**src/rtl/frame_capture_ctrl_if.sv**
```systemverilog
// rtl/frame_capture_ctrl_if.sv - host control and video-timing signals of the frame capture controller
interface frame_capture_ctrl_if #(
  parameter int CNT_W = 16
);
  logic             start;
  logic             stop;
  logic [CNT_W-1:0] n_frames;
  logic             fval;
  logic             lval;
  logic             dval;
  logic             gen_en;
  logic             busy;
  logic             frame_done;
  logic [CNT_W-1:0] frame_cnt;
  logic             err_width;
  logic             err_height;
  logic             err_timeout;

  modport master (
    output start, stop, n_frames, fval, lval, dval,
    input  gen_en, busy, frame_done, frame_cnt, err_width, err_height, err_timeout
  );

  modport slave (
    input  start, stop, n_frames, fval, lval, dval,
    output gen_en, busy, frame_done, frame_cnt, err_width, err_height, err_timeout
  );
endinterface

```
**src/rtl/frame_capture_ctrl.sv**
```systemverilog
// rtl/frame_capture_ctrl.sv - sequences the video timing generator and checks returned frame geometry
module frame_capture_ctrl #(
  parameter int WIDTH          = 640,
  parameter int HEIGHT         = 480,
  parameter int TIMEOUT_CYCLES = 1000000,
  parameter int QUIET_CYCLES   = 16384,
  parameter int CNT_W          = 16
) (
  input logic                  clk,
  input logic                  rstb,
  frame_capture_ctrl_if.slave  bus
);
  localparam int TMO_W   = $clog2(TIMEOUT_CYCLES + 1);
  localparam int QUIET_W = $clog2(QUIET_CYCLES + 1);
  // One spare code above the nominal size so over-long lines/frames stay distinguishable
  localparam int PIX_W   = $clog2(WIDTH + 2);
  localparam int LINE_W  = $clog2(HEIGHT + 2);

  typedef enum logic [1:0] {IDLE, ARM, ACTIVE, DRAIN} state_t;

  state_t             state, state_nxt;
  logic               fval_d, lval_d;
  logic [CNT_W-1:0]   n_frames_q, frame_cnt, frame_cnt_inc;
  logic [TMO_W-1:0]   tmo;
  logic [QUIET_W-1:0] quiet;
  logic [PIX_W-1:0]   pix_cnt, pix_base, pix_nxt;
  logic [LINE_W-1:0]  line_cnt, line_eff;
  logic               stop_pend, gen_en, frame_done;
  logic               err_width, err_height, err_timeout;
  logic               fval_rise, fval_fall, lval_rise, lval_fall;
  logic               tmo_hit, quiet_hit, last_frame;
  logic               do_start, do_arm_go, do_timeout, do_stop, do_frame_end;

  assign fval_rise = bus.fval & ~fval_d;
  assign fval_fall = ~bus.fval & fval_d;
  assign lval_rise = bus.lval & ~lval_d;
  assign lval_fall = ~bus.lval & lval_d;

  assign tmo_hit       = (tmo == TMO_W'(TIMEOUT_CYCLES - 1));
  assign quiet_hit     = (quiet == QUIET_W'(QUIET_CYCLES - 1)) & ~bus.fval;
  assign frame_cnt_inc = frame_cnt + 1'b1;
  // A stop arriving on the very cycle fval falls also ends the run
  assign last_frame    = stop_pend | bus.stop |
                         ((n_frames_q != '0) && (frame_cnt_inc == n_frames_q));

  assign pix_base = lval_rise ? '0 : pix_cnt;
  assign pix_nxt  = (bus.lval && bus.dval && pix_base != '1) ? pix_base + 1'b1 : pix_base;
  assign line_eff = (lval_fall && line_cnt != '1) ? line_cnt + 1'b1 : line_cnt;

  always_ff @(posedge clk or negedge rstb) begin
    if (!rstb) state <= IDLE;
    else       state <= state_nxt;
  end

  always_comb begin
    state_nxt    = state;
    do_start     = 1'b0;
    do_arm_go    = 1'b0;
    do_timeout   = 1'b0;
    do_stop      = 1'b0;
    do_frame_end = 1'b0;
    case (state)
      IDLE: begin
        if (bus.start && !bus.stop) begin
          do_start  = 1'b1;
          state_nxt = ARM;
        end
      end
      ARM: begin
        if (bus.stop) begin
          do_stop   = 1'b1;
          state_nxt = DRAIN;
        end else if (fval_rise) begin
          do_arm_go = 1'b1;
          state_nxt = ACTIVE;
        end else if (tmo_hit) begin
          do_timeout = 1'b1;
          state_nxt  = DRAIN;
        end
      end
      ACTIVE: begin
        if (fval_fall) begin
          do_frame_end = 1'b1;
          state_nxt    = last_frame ? IDLE : ARM;
        end else if (tmo_hit) begin
          do_timeout = 1'b1;
          state_nxt  = DRAIN;
        end else if (bus.stop) begin
          do_stop = 1'b1;
        end
      end
      DRAIN: begin
        if (quiet_hit) state_nxt = IDLE;
      end
      default: state_nxt = IDLE;
    endcase
  end

  always_ff @(posedge clk or negedge rstb) begin
    if (!rstb) begin
      fval_d      <= 1'b0;
      lval_d      <= 1'b0;
      n_frames_q  <= '0;
      frame_cnt   <= '0;
      tmo         <= '0;
      quiet       <= '0;
      pix_cnt     <= '0;
      line_cnt    <= '0;
      stop_pend   <= 1'b0;
      gen_en      <= 1'b0;
      frame_done  <= 1'b0;
      err_width   <= 1'b0;
      err_height  <= 1'b0;
      err_timeout <= 1'b0;
    end else begin
      fval_d     <= bus.fval;
      lval_d     <= bus.lval;
      frame_done <= do_frame_end;

      if (do_start) begin
        n_frames_q  <= bus.n_frames;
        frame_cnt   <= '0;
        err_width   <= 1'b0;
        err_height  <= 1'b0;
        err_timeout <= 1'b0;
        gen_en      <= 1'b1;
      end else if (do_stop || do_timeout || (do_frame_end && last_frame)) begin
        gen_en <= 1'b0;
      end

      if (do_timeout) err_timeout <= 1'b1;

      if (do_start || do_arm_go || do_frame_end) tmo <= '0;
      else if (state == ARM || state == ACTIVE)  tmo <= tmo + 1'b1;

      if (state == DRAIN) quiet <= bus.fval ? '0 : quiet + 1'b1;
      else                quiet <= '0;

      if (do_arm_go) line_cnt <= '0;
      else if (state == ACTIVE) line_cnt <= line_eff;

      if (state == ACTIVE) begin
        pix_cnt <= pix_nxt;
        if (lval_fall && pix_cnt != PIX_W'(WIDTH)) err_width <= 1'b1;
      end

      if (do_frame_end) begin
        frame_cnt <= frame_cnt_inc;
        if (line_eff != LINE_W'(HEIGHT)) err_height <= 1'b1;
      end

      if (do_start || do_frame_end || do_timeout) stop_pend <= 1'b0;
      else if (state == ACTIVE && do_stop)        stop_pend <= 1'b1;
    end
  end

  assign bus.gen_en      = gen_en;
  assign bus.busy        = (state != IDLE);
  assign bus.frame_done  = frame_done;
  assign bus.frame_cnt   = frame_cnt;
  assign bus.err_width   = err_width;
  assign bus.err_height  = err_height;
  assign bus.err_timeout = err_timeout;
endmodule

```
**src/flat_wrapper.sv**
```systemverilog
// flat-port wrapper written by rule: the top's interface ports become plain ports
module frame_capture_ctrl_flat 
#(
  parameter int WIDTH          = 640,
  parameter int HEIGHT         = 480,
  parameter int TIMEOUT_CYCLES = 1000000,
  parameter int QUIET_CYCLES   = 16384,
  parameter int CNT_W          = 16
)
  (clk, rstb, bus_start, bus_stop, bus_n_frames, bus_fval, bus_lval, bus_dval, bus_gen_en, bus_busy, bus_frame_done, bus_frame_cnt, bus_err_width, bus_err_height, bus_err_timeout);
  frame_capture_ctrl_if #(.CNT_W(CNT_W)) bus_i ();
  input logic clk;
  input logic rstb;
  input wire logic [$bits(bus_i.start)-1:0] bus_start;
  input wire logic [$bits(bus_i.stop)-1:0] bus_stop;
  input wire logic [$bits(bus_i.n_frames)-1:0] bus_n_frames;
  input wire logic [$bits(bus_i.fval)-1:0] bus_fval;
  input wire logic [$bits(bus_i.lval)-1:0] bus_lval;
  input wire logic [$bits(bus_i.dval)-1:0] bus_dval;
  output wire logic [$bits(bus_i.gen_en)-1:0] bus_gen_en;
  output wire logic [$bits(bus_i.busy)-1:0] bus_busy;
  output wire logic [$bits(bus_i.frame_done)-1:0] bus_frame_done;
  output wire logic [$bits(bus_i.frame_cnt)-1:0] bus_frame_cnt;
  output wire logic [$bits(bus_i.err_width)-1:0] bus_err_width;
  output wire logic [$bits(bus_i.err_height)-1:0] bus_err_height;
  output wire logic [$bits(bus_i.err_timeout)-1:0] bus_err_timeout;
  assign bus_i.start = bus_start;
  assign bus_i.stop = bus_stop;
  assign bus_i.n_frames = bus_n_frames;
  assign bus_i.fval = bus_fval;
  assign bus_i.lval = bus_lval;
  assign bus_i.dval = bus_dval;
  assign bus_gen_en = bus_i.gen_en;
  assign bus_busy = bus_i.busy;
  assign bus_frame_done = bus_i.frame_done;
  assign bus_frame_cnt = bus_i.frame_cnt;
  assign bus_err_width = bus_i.err_width;
  assign bus_err_height = bus_i.err_height;
  assign bus_err_timeout = bus_i.err_timeout;
  frame_capture_ctrl #(.WIDTH(WIDTH), .HEIGHT(HEIGHT), .TIMEOUT_CYCLES(TIMEOUT_CYCLES), .QUIET_CYCLES(QUIET_CYCLES), .CNT_W(CNT_W)) u_core (.clk(clk), .rstb(rstb), .bus(bus_i));
endmodule
```
**config.mk**
```make
export PLATFORM = ihp-sg13g2
export DESIGN_NAME = frame_capture_ctrl_flat
export DESIGN_NICKNAME = d
export VERILOG_FILES = /design/src/rtl/frame_capture_ctrl_if.sv /design/src/rtl/frame_capture_ctrl.sv /design/src/flat_wrapper.sv
export SDC_FILE = /design/constraint.sdc
export NUM_CORES = 1
export LEC_CHECK = 0
export BUFFER_PORTS_ARGS = -buffer_cell sg13g2_buf_4
export CELL_PAD_IN_SITES_DETAIL_PLACEMENT = 1
export CELL_PAD_IN_SITES_GLOBAL_PLACEMENT = 2
export CORE_ASPECT_RATIO = 1.75
export CORE_UTILIZATION = 37
export DETAILED_ROUTE_END_ITERATION = 10
export PLACE_DENSITY = 0.89
export SYNTH_ARGS = -nofsm -noshare
export SYNTH_HDL_FRONTEND = slang
export SYNTH_SLANG_ARGS = --single-unit
```
**constraint.sdc**
```tcl
create_clock -name clk -period 1.5 [get_ports clk]
set_input_delay 0.15 -clock clk [delete_from_list [all_inputs] [get_ports clk]]
set_output_delay 0.15 -clock clk [all_outputs]
set_load 0.02 [all_outputs]
```
==> results of run 1 <==
cells by family (layout without fill, tap and decap cells):
family / Yosys count / in the layout / share of synthesized area [%]
AND/OR/NAND/NOR: 255 / 255 / 23.7
AO/OA/AOI/OAI: 99 / 99 / 10.1
flip-flops: 96 / 96 / 48.6
buffers and inverters: 73 / 185 / 6.30
XOR/XNOR: 51 / 51 / 7.65
multiplexers: 18 / 18 / 3.58
repair_timing:
| action | 4_1_cts | 5_1_grt |
|---|---|---|
| hold buffers | 2 | 0 |
| resized for setup | 1 | 7 |
| pin swaps | 4 | 4 |
| setup buffers | 4 | 6 |
| hold endpoints to repair | 2 | 0 |
| endpoints found under the setup margin | 2 | 16 |
final cells by class:
| cell class | count | area (sq um) | area share (%) |
|---|---|---|---|
| sequential | 96 | 4720 | 41.5 |
| timing repair buffer | 120 | 1220 | 10.7 |
| inverter | 34 | 185 | 1.63 |
| clock buffer | 31 | 851 | 7.49 |
| multi-input combinational | 423 | 4390 | 38.6 |
Yosys cell counts, types with 9 or more instances:
cell and instances:
a21o_1 12, a21oi_1 27, a22oi_1 10, and2_1 9
and3_1 9, buf_1 19, buf_2 9, dfrbpq_1 96
inv_1 34, mux2_1 17, nand2_1 43, nand3_1 32
nand4_1 19, nor2_1 68, nor2b_1 13, nor3_1 21
nor4_1 11, o21ai_1 46, xnor2_1 21, xor2_1 30
critical path: cells and delay by family, from the launching register on:
kind            cells  cell delay [ns]
mux                 1             0.16
compound gates      2             0.20
simple gates        4             0.57
flops               1             0.19
buf+inv             2             0.24
where the power goes:
group	switching, W	total (W)	internal, W
Sequential	0.000365	0.00451	0.00414
Clock	0.000815	0.00252	0.00170
Combinational	0.000902	0.00163	0.000726
Total	0.00208	0.00865	0.00657
metrics by stage:
step                      power [W]  setup TNS [ns]  std cells  worst slack (ns)  util, %
after floorplan             0.00561         -0.0343        592           -0.0262        -
after detailed placement    0.00614          -0.188        661            -0.110     40.2
after global placement      0.00605          -0.114        661           -0.0683     40.2
final                       0.00865               0        704           0.00877     44.0
after CTS                   0.00869               0        698           0.00973     43.7
after global routing        0.00903          -0.236        704           -0.0844     44.0
sequential cells by signal, summed over array words and instances (netlist names):
| name | cells |
|---|---|
| u_core.bus.err_height | 1 |
| u_core.bus.err_timeout | 1 |
| u_core.bus.err_width | 1 |
| u_core.bus.frame_cnt | 16 |
| u_core.bus.frame_done | 1 |
| u_core.bus.gen_en | 1 |
| u_core.fval_d | 1 |
| u_core.line_cnt | 9 |
| u_core.lval_d | 1 |
| u_core.n_frames_q | 16 |
| u_core.pix_cnt | 10 |
| u_core.quiet | 15 |
| u_core.state | 2 |
| u_core.stop_pend | 1 |
| u_core.tmo | 20 |
path summary, 6_finish.rpt:
check	cells after the start	endpoint	slack, ns	start
hold / removal	2	u_core.n_frames_q[5]	0.05	bus_n_frames[5]
min in group asynchronous	1	u_core.tmo[5]	0.06	rstb
setup / recovery	9	u_core.bus.gen_en	0.009	u_core.bus.frame_cnt[7]
setup reg to reg	9	u_core.bus.gen_en	0.009	u_core.bus.frame_cnt[7]
max in group asynchronous	3	u_core.n_frames_q[14]	0.89	rstb
hold reg to reg	2	u_core.pix_cnt[9]	0.31	u_core.pix_cnt[9]
layer usage:
layer   global-route usage (%)  routed length [microns]  vias to the layer above
Metal1                       -                        -                     2316
Metal2                    20.2                    12200                     2184
Metal3                    9.24                     7520                       83
Metal4                  0.0787                      426                        2
Metal5                       0                        4                        -
==> results.py, run 1 <==
metrics = {
    "route": {
        "wl_microns": 20100,
        "detail_route.drc_violations": 0,
        "antenna_left": 0,
        "route.detailed.vias_per_inst": 6.51,
        "dr_total_vias": 4585,
        "detailedRoute.firstPassIterationCount": 4,
        "initialDrtViolationCount": 219,
        "post_drt_wl_per_cell_microns": 28.6,
    },
    "die": {
        "row_count": 56,
        "die-height_microns": 249,
        "tapcell.inserted": 0,
        "floorplan.initialDensity_pct": 37.5,
        "die_w_microns": 157,
        "core_sq_um": 25800,
        "floorplan.die_area_sq_um": 39100,
        "floorplan.io_pins": 45,
    },
    "worst_setup_path": {
        "startpoint_to_endpoint_class_of_the_critical_path": "register to register",
        "highest_net_fanout_along_the_worst_path": 2,
        "worstPathArrival_ns": 1.66,
        "crit_path_top_delay_cell": "nor4_2",
        "cpPeakStageDelay_ns": 0.20,
        "cell_breakdown_of_the_critical_path": "nand4_1 > buf_2 > nor4_2 > buf_1 > mux2_1 > or3_2 > a21o_1 > nor3_2 > o21ai_1",
        "critical_path_required_ns": 1.67,
        "worstSetupEndpointType": "register",
        "worstSetupStartpointType": "register",
    },
    "synth": {
        "yosysWarnings": 1,
        "synth.ff_latch_count": 96,
        "synth_area_sq_um": 9680,
        "synth.top_cell.area_share_pct": 48.6,
        "syn-num-nets": 615,
        "yosys.area.top_type": "dfrbpq_1",
        "synth_top_cells_by_area": "dfrbpq_1 49%, nor2_1 5.1%, xor2_1 4.5%, o21ai_1 4.3%, nand2_1 3.2%",
        "post_synth.cell_area_avg_sq_um": 16.3,
        "sequential_area_share_after_synthesis_pct": 48.6,
        "synth_top_flop_cell": "dfrbpq_1",
        "netlist_instances": 592,
        "synth_cell_type_count": 37,
    },
    "place": {
        "instance_area_at_placement_sq_um": 10400,
        "hpwl_microns": 15400,
        "place_congestion": 0.463,
        "io_buffers": 44,
    },
    "sta": {
        "fanout_violations": 1,
        "hold_ws_ns": 0.0452,
        "post-route-period-util_pct": 99.4,
        "setup_repair_after_global_routing_missed_its_margin": "yes",
        "count_of_final_max_slew_check_failures": 0,
        "skew_ns": 0.00909,
        "timing.final.setup_violations": 0,
        "worstMarginPinSlew_ns": 0.314,
        "maxSlewHeadroom_pct": 87.5,
        "finalHoldViolations": 0,
        "fmaxAchievable_mhz": 671,
        "period_minus_slack_ns": 1.49,
    },
    "power_and_ir_drop": {
        "vdd_ir_drop_max_uv": 11200,
        "leakage_nw": 904,
        "power_density_nw_per_um2": 761,
    },
    "layout": {
        "post-route-cell-area_sq_um": 11400,
        "layout.filler_cells": 1765,
        "most-common-layout-cells": "89 x dfrbpq_1, 81 x buf_1, 66 x nor2_1, 46 x o21ai_1, 44 x buf_4",
        "antenna-diode-count": 0,
        "post_route_cells_drive_above_1_share_pct": 12.8,
        "layout.cells.most_common": "dfrbpq_1",
        "flow.area_growth_from_synthesis_pct": 17.4,
        "nNetsFinal": 715,
    },
    "clock_tree": {
        "clk_slew_on_worst_s_h_paths_ns": 0.03,
        "cts_tree": "done",
        "clock_sink_count": 96,
        "clk-insertion-delay-late_ns": 0.30,
        "max-clock-path-buffers": 2,
        "clockRootBuffer": "buf_8",
        "cts_buffers": 17,
        "htree_levels": 4,
    },
    "grt": {
        "grt_antenna_before_repair": 0,
        "grt_pass1_vias": 4649,
        "first_pass_grt_wire_length_microns": 32000,
        "global_route.overflow_total": 0,
        "grt_use_total_pct": 7.11,
        "grt_max_degree": 17,
    },
    "run_status": {
        "status": "complete, but fails checks",
        "violations": "fanout limit",
    },
    "flow_run": {
        "drv.max_cap_violation_count": 0,
    },
    "hold_path": {
        "hold_path.class": "input pin to register",
    },
}
Power figures use the tool's default switching activity.
==> run 2, diff against run 1 <==
- REMOVE_ABC_BUFFERS: not set -> 1
==> run 2 against run 1 <==
Net effect: the run still ends with fanout limit unresolved; critical endpoint unchanged; setup slack improved by 0.030 ns; global-route usage about the same; sequential cell count unchanged; register-to-register slack improved by 0.03 ns; cell count increased by 0.43%; highest routed layer is now Metal4; combinational power increased by 4%; via count increased by 1.4%.
==> results.py, run 2 (synthesis gave the netlist of run 1 again) <==
metrics = {
    "run_status": {
        "status": "complete, but fails checks",
        "violations": "fanout limit",
    },
    "sta": {
        "count_of_final_max_slew_check_failures": 0,
        "skew_ns": 0.00635,
        "setup_repair_after_global_routing_missed_its_margin": "yes",
        "period_minus_slack_ns": 1.46,
        "hold_ws_ns": 0.0455,
        "worstMarginPinSlew_ns": 0.270,
        "timing.final.setup_violations": 0,
        "fanout_violations": 1,
        "finalHoldViolations": 0,
        "fmaxAchievable_mhz": 685,
        "post-route-period-util_pct": 97.4,
        "maxSlewHeadroom_pct": 89.2,
    },
    "route": {
        "detailedRoute.firstPassIterationCount": 4,
        "antenna_left": 0,
        "initialDrtViolationCount": 284,
        "route.detailed.vias_per_inst": 6.57,
        "detail_route.drc_violations": 0,
        "post_drt_wl_per_cell_microns": 29.0,
        "wl_microns": 20500,
        "dr_total_vias": 4648,
    },
    "layout": {
        "largest_register_ffs": 20,
        "post_layout_nonfiller_instances": 707,
        "antenna-diode-count": 0,
        "most-common-layout-cells": "91 x dfrbpq_1, 68 x buf_1, 67 x nor2_1, 48 x buf_4, 46 x o21ai_1",
        "final_core_util_pct": 44.3,
        "largest_registers": "u_core.tmo x20, u_core.bus.frame_cnt x16, u_core.n_frames_q x16",
        "layout.cells.most_common": "dfrbpq_1",
        "regMostFlops": "u_core.tmo",
        "flow.area_growth_from_synthesis_pct": 18.1,
        "nNetsFinal": 732,
        "post_route_cells_drive_above_1_share_pct": 14.9,
    },
    "grt": {
        "grt_max_degree": 17,
        "grt_antenna_before_repair": 0,
        "grt_pass1_vias": 4698,
        "global_route.overflow_total": 0,
        "grt_use_total_pct": 7.13,
        "first_pass_grt_wire_length_microns": 32000,
    },
    "power_and_ir_drop": {
        "power.combinational.fraction_pct": 19.9,
        "power_switching_w": 0.00205,
        "leakage_nw": 899,
        "power_frac_clock_pct": 27.6,
        "sequentialPowerShare_pct": 52.5,
        "cell_internal_power_w": 0.00650,
        "total_power_w": 0.00855,
        "power_switching_share_pct": 23.9,
        "vdd_ir_drop_max_uv": 16200,
        "power_density_nw_per_um2": 748,
    },
    "place": {
        "io_buffers": 44,
        "place_congestion": 0.464,
        "hpwl_microns": 15600,
        "dpl.cell_count": 674,
    },
    "worst_setup_path": {
        "worstSetupEndpointType": "register",
        "worstPathArrival_ns": 1.62,
        "startpoint_to_endpoint_class_of_the_critical_path": "register to register",
        "critPathLaunch": "u_core.bus.frame_cnt[1]",
        "highest_net_fanout_along_the_worst_path": 3,
        "worstSetupStartpointType": "register",
        "critical_path_required_ns": 1.66,
        "crit-reg2reg-launch": "u_core.bus.frame_cnt[1]",
        "reg2regPathDepth": 8,
    },
    "clock_tree": {
        "clock_sink_count": 96,
        "max-clock-path-buffers": 2,
        "cts_tree": "done",
        "cts_buffers": 17,
        "clockRootBuffer": "buf_8",
        "clk_slew_on_worst_s_h_paths_ns": 0.03,
        "clk-insertion-delay-late_ns": 0.30,
        "htree_levels": 4,
    },
    "hold_path": {
        "hold_path.class": "input pin to register",
        "min_delay_path_depth": 2,
        "startpoint_of_the_tightest_hold_check_path": "bus_n_frames[1]",
    },
    "die": {
        "tapcell.inserted": 0,
        "floorplan.initialDensity_pct": 37.5,
        "row_count": 56,
        "floorplan.io_pins": 45,
        "floorplan.die_area_sq_um": 39100,
        "die_w_microns": 157,
        "core_sq_um": 25800,
        "die-height_microns": 249,
    },
    "flow_run": {
        "drv.max_cap_violation_count": 0,
    },
}
-- run 2: cell count changes in the layout (fill, tap and decap cells not counted), sizes merged --
cell  before  now
buf      149  152
-- run 2: worst paths after layout --
check	slack [ns]	to
worst max-delay path	0.04	u_core.bus.gen_en
worst min-delay path	0.05	u_core.n_frames_q[1]
worst max register to register	0.04	u_core.bus.gen_en
worst min register to register	0.31	u_core.pix_cnt[9]
max in group asynchronous	0.94	u_core.n_frames_q[10]
min in group asynchronous	0.07	u_core.quiet[8]
-- run 2: area by class of cell --
type                            count  area [sq um]
Fill cell                        1767         14400
Timing Repair Buffer              137          1400
Inverter                           34           185
Multi-Input combinational cell    423          4390
Clock buffer                       17           749
Sequential cell                    96          4710
-- run 2: critical path: stages, from the launching register on --
cell and delay, ns:
dfrbpq_2 0.19, nand4_1 0.17, buf_2 0.14, nor3_2 0.13
xor2_1 0.13, a221oi_1 0.27, a21o_1 0.16, nor3_2 0.04
o21ai_1 0.09
-- run 2: through the flow --
step / instance area [sq um] / worst slack [ns] / setup TNS, ns
finish: 11400 / 0.0391 / 0
global route: 11400 / -0.0889 / -0.207
CTS: 11300 / 0.00635 / 0
detailed placement: 10500 / -0.0243 / -0.0343
global placement: 10500 / 0.0131 / 0
floorplan: 9250 / -0.252 / -4.79
-- run 2: layer usage --
layer | GRT usage (%) | wire length [microns] | share of wire, %
Metal2 | 20.8 | 12200 | 60
Metal5 | 0 | 0 | 0
Metal4 | 0 | 947 | 4.6
Metal3 | 8.89 | 7290 | 36
-- run 2: repair_timing --
action                                  in CTS  in global routing
endpoints found under the setup margin       2                 15
hold endpoints to repair                     2                  0
setup buffers                                3                 11
hold buffers                                 2                  0
pin swaps                                    5                 16
resized for setup                            4                 20
-- run 2: power by group through the flow --
stage	clock, W	combinational (W)	sequential, W
after CTS	0.00240	0.00170	0.00448
after floorplan	0	0.000952	0.00448
final	0.00236	0.00170	0.00448
after global placement	0	0.00159	0.00448
after detailed placement	0	0.00167	0.00451
after global routing	0.00249	0.00189	0.00454
==> run 3, diff against run 2 <==
- CELL_PAD_IN_SITES_DETAIL_PLACEMENT: 1 -> not set
- CELL_PAD_IN_SITES_GLOBAL_PLACEMENT: 2 -> not set
- CORE_UTILIZATION: 37 -> 50
- PLACE_DENSITY: 0.89 -> 0.83
==> run 3 against run 2 <==
Net effect: sequential cell count unchanged; cell count decreased by 2.0%; cell area shrank 1.3%; register-to-register slack improved by 0.04 ns; the run still ends with fanout limit unresolved; critical path depth up 1.
==> results.py, run 3 (synthesis gave the netlist of run 1 again) <==
metrics = {
    "run_status": {
        "status": "complete, but fails checks",
        "violations": "fanout limit",
    },
    "worst_setup_path": {
        "cp-endpoint": "u_core.bus.err_height",
        "critical_path_required_ns": 1.68,
        "reg2regPathDepth": 8,
        "cell_breakdown_of_the_critical_path": "dlygate4sd3_1 > buf_4 > nand2b_2 > nor2_1 > and3_1 > nand4_1 > xor2_1 > nor4_1 > o21ai_1",
        "worstSetupStartpointType": "input pin",
        "highest_net_fanout_along_the_worst_path": 5,
        "crit-reg2reg-launch": "u_core.bus.frame_cnt[3]",
        "r2r_setup_slack_ns": 0.08,
        "worstSetupEndpointType": "register",
        "critPathLaunch": "bus_lval",
        "crit_path_top_delay_cell": "dlygate4sd3_1",
        "worstPathArrival_ns": 1.61,
        "worst_r2r_endpoint": "u_core.bus.gen_en",
        "startpoint_to_endpoint_class_of_the_critical_path": "input pin to register",
        "cpPeakStageDelay_ns": 0.36,
    },
    "power_and_ir_drop": {
        "leakage_nw": 554,
        "power_density_nw_per_um2": 749,
        "vdd_ir_drop_max_uv": 7640,
        "power_switching_share_pct": 23.4,
        "total_power_w": 0.00845,
        "cell_internal_power_w": 0.00647,
        "power_frac_clock_pct": 27.6,
        "sequentialPowerShare_pct": 53.3,
        "power.combinational.fraction_pct": 19.0,
        "power_switching_w": 0.00198,
    },
    "grt": {
        "grt_use_metal3_pct": 10.0,
        "grt_use_metal4_pct": 0.0898,
        "first_pass_grt_wire_length_microns": 28400,
        "grt_pass1_vias": 4264,
        "groute.layer.metal2.usage_pct": 24.2,
        "grt_antenna_before_repair": 0,
        "global_route.overflow_total": 0,
        "grt_use_total_pct": 8.16,
        "top_usage_layer": "Metal2",
        "grt_max_degree": 17,
    },
    "route": {
        "detail_route.drc_violations": 0,
        "wl_microns": 17900,
        "route.detailed.vias_per_inst": 6.65,
        "dr_total_vias": 4606,
        "detailedRoute.firstPassIterationCount": 4,
        "initialDrtViolationCount": 332,
        "post_drt_wl_per_cell_microns": 25.8,
        "antenna_left": 0,
    },
    "sta": {
        "fmaxAchievable_mhz": 699,
        "hold_ws_ns": 0.0396,
        "post-route-period-util_pct": 95.4,
        "setup-tns-final_ns": 0,
        "finalHoldViolations": 0,
        "count_of_final_max_slew_check_failures": 0,
        "skew_ns": 0.00902,
        "period_minus_slack_ns": 1.43,
        "fanout_violations": 1,
        "timing.final.setup_violations": 0,
        "worstMarginPinSlew_ns": 0.304,
        "maxSlewHeadroom_pct": 87.9,
        "setup_repair_after_global_routing_missed_its_margin": "yes",
        "fin_ws_ns": 0.0687,
    },
    "die": {
        "core_sq_um": 19000,
        "die-height_microns": 219,
        "floorplan.initialDensity_pct": 51.0,
        "floorplan.die_area_sq_um": 30700,
        "tapcell.inserted": 0,
        "row_count": 48,
        "die_w_microns": 140,
        "floorplan.io_pins": 45,
    },
    "clock_tree": {
        "htree_levels": 4,
        "cts_buffers": 17,
        "cts_tree": "done",
        "clock_sink_count": 96,
        "clk_slew_on_worst_s_h_paths_ns": 0.03,
        "max-clock-path-buffers": 2,
        "clk-insertion-delay-late_ns": 0.30,
        "clockRootBuffer": "buf_8",
    },
    "layout": {
        "regMostFlops": "u_core.tmo",
        "largest_register_ffs": 20,
        "nNetsFinal": 718,
        "layout.cells.most_common": "dfrbpq_1",
        "largest_registers": "u_core.tmo x20, u_core.bus.frame_cnt x16, u_core.n_frames_q x16",
        "most-common-layout-cells": "93 x dfrbpq_1, 70 x buf_1, 67 x nor2_1, 46 x o21ai_1, 45 x buf_4",
        "antenna-diode-count": 0,
        "post_route_cells_drive_above_1_share_pct": 12.0,
        "flow.area_growth_from_synthesis_pct": 16.6,
    },
    "place": {
        "io_buffers": 44,
        "place_congestion": 0.475,
        "hpwl_microns": 13700,
        "preCtsSetupSlack_ns": -0.0826,
    },
    "hold_path": {
        "hold_path.class": "input pin to register",
    },
    "flow_run": {
        "drv.max_cap_violation_count": 0,
    },
}
run 3: cell count changes in the layout (fill, tap and decap cells not counted), sizes merged:
| cell | before | now |
|---|---|---|
| buf | 152 | 138 |
run 3: metal layers:
layer | up-vias | wire, microns
Metal5 | - | 0
Metal1 | 2306 | -
Metal4 | 0 | 990
Metal3 | 185 | 6400
Metal2 | 2115 | 10500
run 3: final cells by class:
class,count,area (sq um)
Fill cell,969,7710
Inverter,34,185
Clock buffer,17,749
Sequential cell,96,4710
Timing Repair Buffer,123,1260
Multi-Input combinational cell,423,4370
run 3: power by group through the flow:
stage,clock network [W],registers [W],logic [W]
finish,0.00234,0.00450,0.00161
global route,0.00247,0.00455,0.00177
CTS,0.00237,0.00450,0.00158
detailed placement,0,0.00453,0.00156
global placement,0,0.00452,0.00149
floorplan,0,0.00448,0.000952
run 3: timing repair:
item | CTS | global route
setup buffers | 2 | 9
pin swaps | 2 | 10
hold buffers | 2 | 0
hold endpoints to repair | 2 | 0
gates resized for setup | 1 | 8
setup endpoints to repair | 2 | 12
run 3: worst min path at each step:
stage                          from                   end  cells after the start
floorplan                  bus_fval         u_core.fval_d                      0
global placement           bus_lval         u_core.lval_d                      1
detailed placement         bus_lval         u_core.lval_d                      1
CTS                 bus_n_frames[2]  u_core.n_frames_q[2]                      2
global route        bus_n_frames[2]  u_core.n_frames_q[2]                      2
finish              bus_n_frames[2]  u_core.n_frames_q[2]                      2
run 3: worst max-delay path, delay by kind of cell:
kind,cells,cell delay [ns]
AOI/OAI and AO/OA,1,0.08
xor gates and xnor gates,1,0.14
and+or+nand+nor,5,0.78
buffers and inverters,2,0.45
run 3: stage by stage:
step	cells	util (%)	instance area [sq um]
floorplan	553	-	9250
global placement	663	54.6	10400
detailed placement	663	54.6	10400
CTS	684	58.8	11200
global route	693	59.4	11300
finish	693	59.4	11300
